==> config.mk <==
export PLATFORM = asap7
export DESIGN_NAME = ram_arbiter
export DESIGN_NICKNAME = d
export VERILOG_FILES = /design/src/rtl/ram_arb_pkg.sv /design/src/rtl/rr_arbiter.sv /design/src/rtl/ram_arbiter.sv
export SDC_FILE = /design/constraint.sdc
export NUM_CORES = 1
export LEC_CHECK = 0
export BUFFER_PORTS_ARGS = -buffer_cell BUFx4_ASAP7_75t_R
export CAP_MARGIN = 20
export CORE_MARGIN = 1
export CORE_UTILIZATION = 34
export CORNER = WC
export CTS_BUF_LIST = BUFx4_ASAP7_75t_R
export DETAILED_ROUTE_END_ITERATION = 12
export HOLD_SLACK_MARGIN = 6.0
export PLACE_DENSITY_LB_ADDON = 0.15
export SKIP_LAST_GASP = 1
export SLEW_MARGIN = 20
export SYNTH_ARGS = -nofsm -noshare
export SYNTH_HDL_FRONTEND = slang
export SYNTH_HIERARCHICAL = 1
export SYNTH_MINIMUM_KEEP_SIZE = 0
export SYNTH_SLANG_ARGS = --single-unit
==> constraint.sdc <==
# times in ps, capacitances in fF
create_clock -name clk -period 780 [get_ports clk]
set_input_delay 117 -clock clk [delete_from_list [all_inputs] [get_ports clk]]
set_output_delay 117 -clock clk [all_outputs]
set_load 1 [all_outputs]
==> src/rtl/ram_arb_pkg.sv <==
// Shared types and helpers for the RAM arbiter slice.
package ram_arb_pkg;

  typedef enum logic [1:0] {
    INIT,
    RUN,
    CLEAR
  } ram_arb_state_t;

  // Registered read-response tag: which requester owns the data arriving next cycle.
  typedef struct packed {
    logic       vld;
    logic [1:0] id;
  } rsp_tag_t;

  function automatic int id_width(input int n);
    return (n > 1) ? $clog2(n) : 1;
  endfunction

endpackage

==> src/rtl/rr_arbiter.sv <==
// Combinational round-robin picker: first asserted request at or after ptr.
module rr_arbiter
  import ram_arb_pkg::*;
#(
  parameter int N   = 2,
  parameter int IDW = id_width(N)
) (
  input  logic [N-1:0]   req,
  input  logic [IDW-1:0] ptr,
  output logic [N-1:0]   gnt,
  output logic [IDW-1:0] gnt_id
);

  logic [31:0] idx;
  logic        found;

  // Scan ptr, ptr+1, ... (mod N) and grant the first requester found.
  always_comb begin
    gnt    = '0;
    gnt_id = '0;
    found  = 1'b0;
    idx    = '0;
    for (int unsigned k = 0; k < N; k++) begin
      idx = (32'(ptr) + k) % N;
      if (!found && req[idx]) begin
        found    = 1'b1;
        gnt[idx] = 1'b1;
        gnt_id   = IDW'(idx);
      end
    end
  end

endmodule

==> src/rtl/ram_arbiter.sv <==
// Round-robin arbiter sharing one 1W/1R registered-read RAM among NUM_REQ clients.
// Owns the RAM reset (init after rst_n release, and on clr).
// Optional per-requester grant counters: define RAM_ARB_STATS_EN.
module ram_arbiter
  import ram_arb_pkg::*;
#(
  parameter int NUM_REQ    = 2,
  parameter int ADDR_WIDTH = 4,
  parameter int DATA_WIDTH = 8,
  parameter int CNT_WIDTH  = 16
) (
  input  logic                          clk,
  input  logic                          rst_n,
  input  logic [NUM_REQ-1:0]            req_valid,
  input  logic [NUM_REQ-1:0]            req_write,
  input  logic [NUM_REQ*ADDR_WIDTH-1:0] req_addr,
  input  logic [NUM_REQ*DATA_WIDTH-1:0] req_wdata,
  output logic [NUM_REQ-1:0]            req_ready,
  output logic [NUM_REQ-1:0]            rsp_valid,
  output logic [DATA_WIDTH-1:0]         rsp_data,
  input  logic                          clr,
  output logic                          clr_done,
  output logic                          ram_rst,
  output logic                          ram_we,
  output logic [ADDR_WIDTH-1:0]         ram_wr_addr,
  output logic [DATA_WIDTH-1:0]         ram_wr_din,
  output logic                          ram_re,
  output logic [ADDR_WIDTH-1:0]         ram_rd_addr,
  input  logic [DATA_WIDTH-1:0]         ram_rd_dout
`ifdef RAM_ARB_STATS_EN
  ,
  output logic [NUM_REQ*CNT_WIDTH-1:0]  grant_cnt
`endif
);

  localparam int IDW = id_width(NUM_REQ);

  ram_arb_state_t       state_q, state_d;
  logic [IDW-1:0]       rr_ptr_q, rr_ptr_d;
  rsp_tag_t             tag_q, tag_d;

  logic [NUM_REQ-1:0]   arb_gnt;
  logic [IDW-1:0]       arb_id;
  logic                 grant_en;
  logic [NUM_REQ-1:0]   accept;
  logic                 any_accept;
  logic                 sel_write;
  logic [31:0]          sel;

  rr_arbiter #(
    .N   (NUM_REQ),
    .IDW (IDW)
  ) u_rr (
    .req    (req_valid),
    .ptr    (rr_ptr_q),
    .gnt    (arb_gnt),
    .gnt_id (arb_id)
  );

  // State, round-robin pointer and read-response tag registers.
  always_ff @(posedge clk) begin
    if (!rst_n) begin
      state_q  <= INIT;
      rr_ptr_q <= '0;
      tag_q    <= '0;
    end else begin
      state_q  <= state_d;
      rr_ptr_q <= rr_ptr_d;
      tag_q    <= tag_d;
    end
  end

  // FSM next state; control outputs are forced low while rst_n is asserted
  // because the reset is synchronous and state_q may still hold RUN.
  always_comb begin
    state_d  = state_q;
    grant_en = 1'b0;
    ram_rst  = 1'b0;
    clr_done = 1'b0;
    case (state_q)
      INIT: begin
        ram_rst = 1'b1;
        state_d = RUN;
      end
      RUN: begin
        if (clr) state_d = CLEAR;
        else     grant_en = 1'b1;
      end
      CLEAR: begin
        ram_rst  = 1'b1;
        clr_done = 1'b1;
        state_d  = RUN;
      end
      default: state_d = INIT;
    endcase
    if (!rst_n) begin
      grant_en = 1'b0;
      ram_rst  = 1'b0;
      clr_done = 1'b0;
    end
  end

  // Grant, RAM port muxing, pointer advance and response tag capture.
  always_comb begin
    req_ready   = grant_en ? arb_gnt : '0;
    accept      = req_valid & req_ready;
    any_accept  = |accept;
    sel         = 32'(arb_id);
    sel_write   = req_write[arb_id];
    ram_we      = any_accept & sel_write;
    ram_re      = any_accept & ~sel_write;
    ram_wr_addr = req_addr[sel*ADDR_WIDTH +: ADDR_WIDTH];
    ram_wr_din  = req_wdata[sel*DATA_WIDTH +: DATA_WIDTH];
    ram_rd_addr = req_addr[sel*ADDR_WIDTH +: ADDR_WIDTH];
    rr_ptr_d    = any_accept ? IDW'((sel + 32'd1) % NUM_REQ) : rr_ptr_q;
    tag_d.vld   = ram_re;
    tag_d.id    = 2'(arb_id);
  end

  // Route registered read data to the requester recorded in the tag.
  always_comb begin
    rsp_valid = '0;
    rsp_data  = '0;
    if (rst_n && tag_q.vld) begin
      for (int unsigned i = 0; i < NUM_REQ; i++) begin
        rsp_valid[i] = (tag_q.id == 2'(i));
      end
      rsp_data = ram_rd_dout;
    end
  end

`ifdef RAM_ARB_STATS_EN
  logic [NUM_REQ*CNT_WIDTH-1:0] cnt_q, cnt_d;

  // Saturating per-requester accept counters.
  always_comb begin
    cnt_d = cnt_q;
    for (int unsigned i = 0; i < NUM_REQ; i++) begin
      if (accept[i] && (cnt_q[i*CNT_WIDTH +: CNT_WIDTH] != '1)) begin
        cnt_d[i*CNT_WIDTH +: CNT_WIDTH] = cnt_q[i*CNT_WIDTH +: CNT_WIDTH] + CNT_WIDTH'(1);
      end
    end
  end

  // Counter register; cleared only by rst_n, not by clr.
  always_ff @(posedge clk) begin
    if (!rst_n) cnt_q <= '0;
    else        cnt_q <= cnt_d;
  end

  assign grant_cnt = cnt_q;
`else
  logic [CNT_WIDTH-1:0] unused_cnt_width;
  assign unused_cnt_width = '0;
`endif

endmodule

==> results.yml <==
cts:
  clk_pin_slew_ps: 17
  cts_buffer_depth: 2
  htreeDepth: 1
  cts-root-buf: "BUFx4"
  worstSkewPairLatency_ps: 64
  cts_tree: "built"
  clkSinkCount: 5
  postCtsSetupRepairBufs: 0
  hold_buffers: 0
  cts_buffers: 3
  cts_resized: 0
sta:
  min_period_over_period_pct: 72.4
  hold_viol: 0
  slew-limit-headroom_pct: 58.8
  period_minus_slack_ps: 565
  clock_skew_ps: 1.28
  tightest_slew_ps: 132
  setup_viol: 0
  slew_viol_final: 0
  finalSetupTns_ps: 0
  fmax_ghz: 1.77
  rsz0062_at_grt: "false"
synth:
  yosys-top-cells-area: "AND2x2, DFFHQNx1, AND3x1, AO21x1, BUFx2"
  avgSynthCellArea_um2: 0.0988
  yosysSeqAreaShare_pct: 19.2
  synth_fp_nets: 116
  synth-compound-area-share_pct: 24.1
  synthArstFlopShare_pct: 0
  synthAdderAreaFrac_pct: 0
  netlist_instances: 77
  yosys_warnings: 33
  synthFlopType: "DFFHQNx1"
  ys_types: 17
  syn_area_um2: 7.61
  post-synth-top-count-cell: "AND2x2"
  yosysTopAreaCell: "AND2x2"
  ys_ff_latch: 5
  synth_xor_area_share_pct: 0
  synth_top_area_share_pct: 21.8
  synth_common_cells: "AND2x2, AND3x1, AO21x1"
  synth_comb_area_leader: "simple AND/OR/NAND/NOR gates"
  post_synth_and_or_nand_nor_area_fraction_pct: 43.5
floorplan:
  die_x_um: 6.73
  ios: 71
  core_um2: 21.6
  die_h_um: 6.73
  num_rows: 17
  die_area_um2: 45.3
  start_util_pct: 35.3
setup_path:
  cpMaxStageDelayCell: "DFFHQNx1"
  cp_max_fo: 19
  crit_top_cell: "INVx1"
  critPathMaxStageDelay_ps: 83
  start_kind: "flop"
  end_kind: "output pin"
  worst_ep_arrival_time_ps: 448
  crit_chain: "INVx1 -> OA21x2 -> INVx1 -> AOI21x1 -> AND3x1 -> BUFx4"
  cp.required_ps: 663
  critPathKind: "reg -> out"
grt:
  gr-total-overflow: 0
  grt_max_degree: 20
  grt_usage_pct: 6.63
  grt_first_pass_wirelength_um: 382
  first_global_vias: 1007
power_and_ir_drop:
  power.density_nw_per_um2: 1860
  p_total_w: 0.0000290
  p_leak_nw: 253
  peakVddDrop_v: 0.000709
drt:
  drc: 0
  route.m4.wl_um: 35
  route.final.wire_length_um: 241
  firstDrtPassIters: 2
  wire_per_inst_um: 1.36
  drt-m2-wl_um: 70
  top_layer: "M5"
  drtAntennaViolNets: 0
  viasPerCell: 5.08
  route.vias.total: 899
  drt_iter0_drc: 7
  wl_m3_um: 98
place:
  port_buffers: 70
  gp_congestion: 0.508
  place_hpwl_um: 224
cells_and_area:
  num-nets-final: 183
  antennaDiodeCount: 0
  area_growth_pct: 105
  layout-drive-gt1-share_pct: 68.5
min_path:
  hp-class: "reg -> reg"
run:
  cap_viol_max_count: 0
status:
  status: "finished, final reports clean"
state kept, by name, indices dropped and copies added (netlist names):
name and count:
rr_ptr_q 1, state_q 2, tag_q 2
worst max-delay path, delay by kind of cell (launching register included):
| kind | cells | cell delay, ps |
|---|---|---|
| buffers and inverters | 3 | 141 |
| AO/OA/AOI/OAI | 2 | 114 |
| flip-flops | 1 | 83 |
| AND/OR/NAND/NOR | 1 | 44 |
metrics by stage:
| stage | instances | area [µm²] | hold WS [ps] | setup WS [ps] | util, % |
|---|---|---|---|---|---|
| after floorplan | 77 | 7.61 | 81.9 | 339 | - |
| after global placement | 173 | 15.2 | 87.6 | 231 | 70.3 |
| after detailed placement | 173 | 15.2 | 84.3 | 225 | 70.3 |
| after CTS | 177 | 15.6 | 87.1 | 210 | 72.2 |
| after global routing | 177 | 15.6 | 91.3 | 191 | 72.2 |
| final | 177 | 15.6 | 86.8 | 215 | 72.2 |
layout make-up:
class | instances | area (µm²)
repair buffers | 70 | 7.14
fillers | 132 | 5.99
multi-input cells | 55 | 5.15
flip-flops and latches | 5 | 1.46
well taps | 34 | 0.991
inverters | 9 | 0.423
clock buffers | 4 | 0.408
worst paths after layout:
kind	startpoint	end	slack, ps	cells past startpoint
max	rr_ptr_q	ram_re	215	6
min	rr_ptr_q	rr_ptr_q	87	1
min reg2reg	rr_ptr_q	rr_ptr_q	87	1
max reg2reg	rr_ptr_q	tag_q[2]	414	5
placed cells by master, fill, tap and decap left out:
cell / n
DFFHQNx1: 5
OR2x2: 1
AO22x1: 1
INVx1: 7
NOR2x1: 1
AND5x1: 1
AND2x2: 19
AO21x1: 12
AOI211x1: 1
AND3x1: 13
OA21x2: 1
AND3x2: 1
AOI21x1: 2
INVx2: 2
OR5x1: 1
AOI22x1: 1
BUFx4: 74
kinds of logic (layout without fill, tap and decap cells):
group | Yosys count | in the layout
AO/OA/AOI/OAI | 18 | 18
buffers and inverters | 17 | 83
flip-flops | 5 | 5
AND/OR/NAND/NOR | 37 | 37
report_power, final:
| group | switching (W) | internal, W | total, W |
|---|---|---|---|
| Sequential | 0.000000179 | 0.00000641 | 0.00000660 |
| Combinational | 0.00000402 | 0.00000851 | 0.0000128 |
| Clock | 0.00000248 | 0.00000712 | 0.00000961 |
| Total | 0.00000668 | 0.0000220 | 0.0000290 |
layer usage:
metal / global-route usage (%) / vias up
M7: 0 / -
M6: 0 / 0
M5: 5.47 / 0
M4: 4.18 / 41
M3: 12.3 / 76
M2: 11.1 / 396
M1: - / 386
Note: power is estimated with default switching activity, not from simulation.
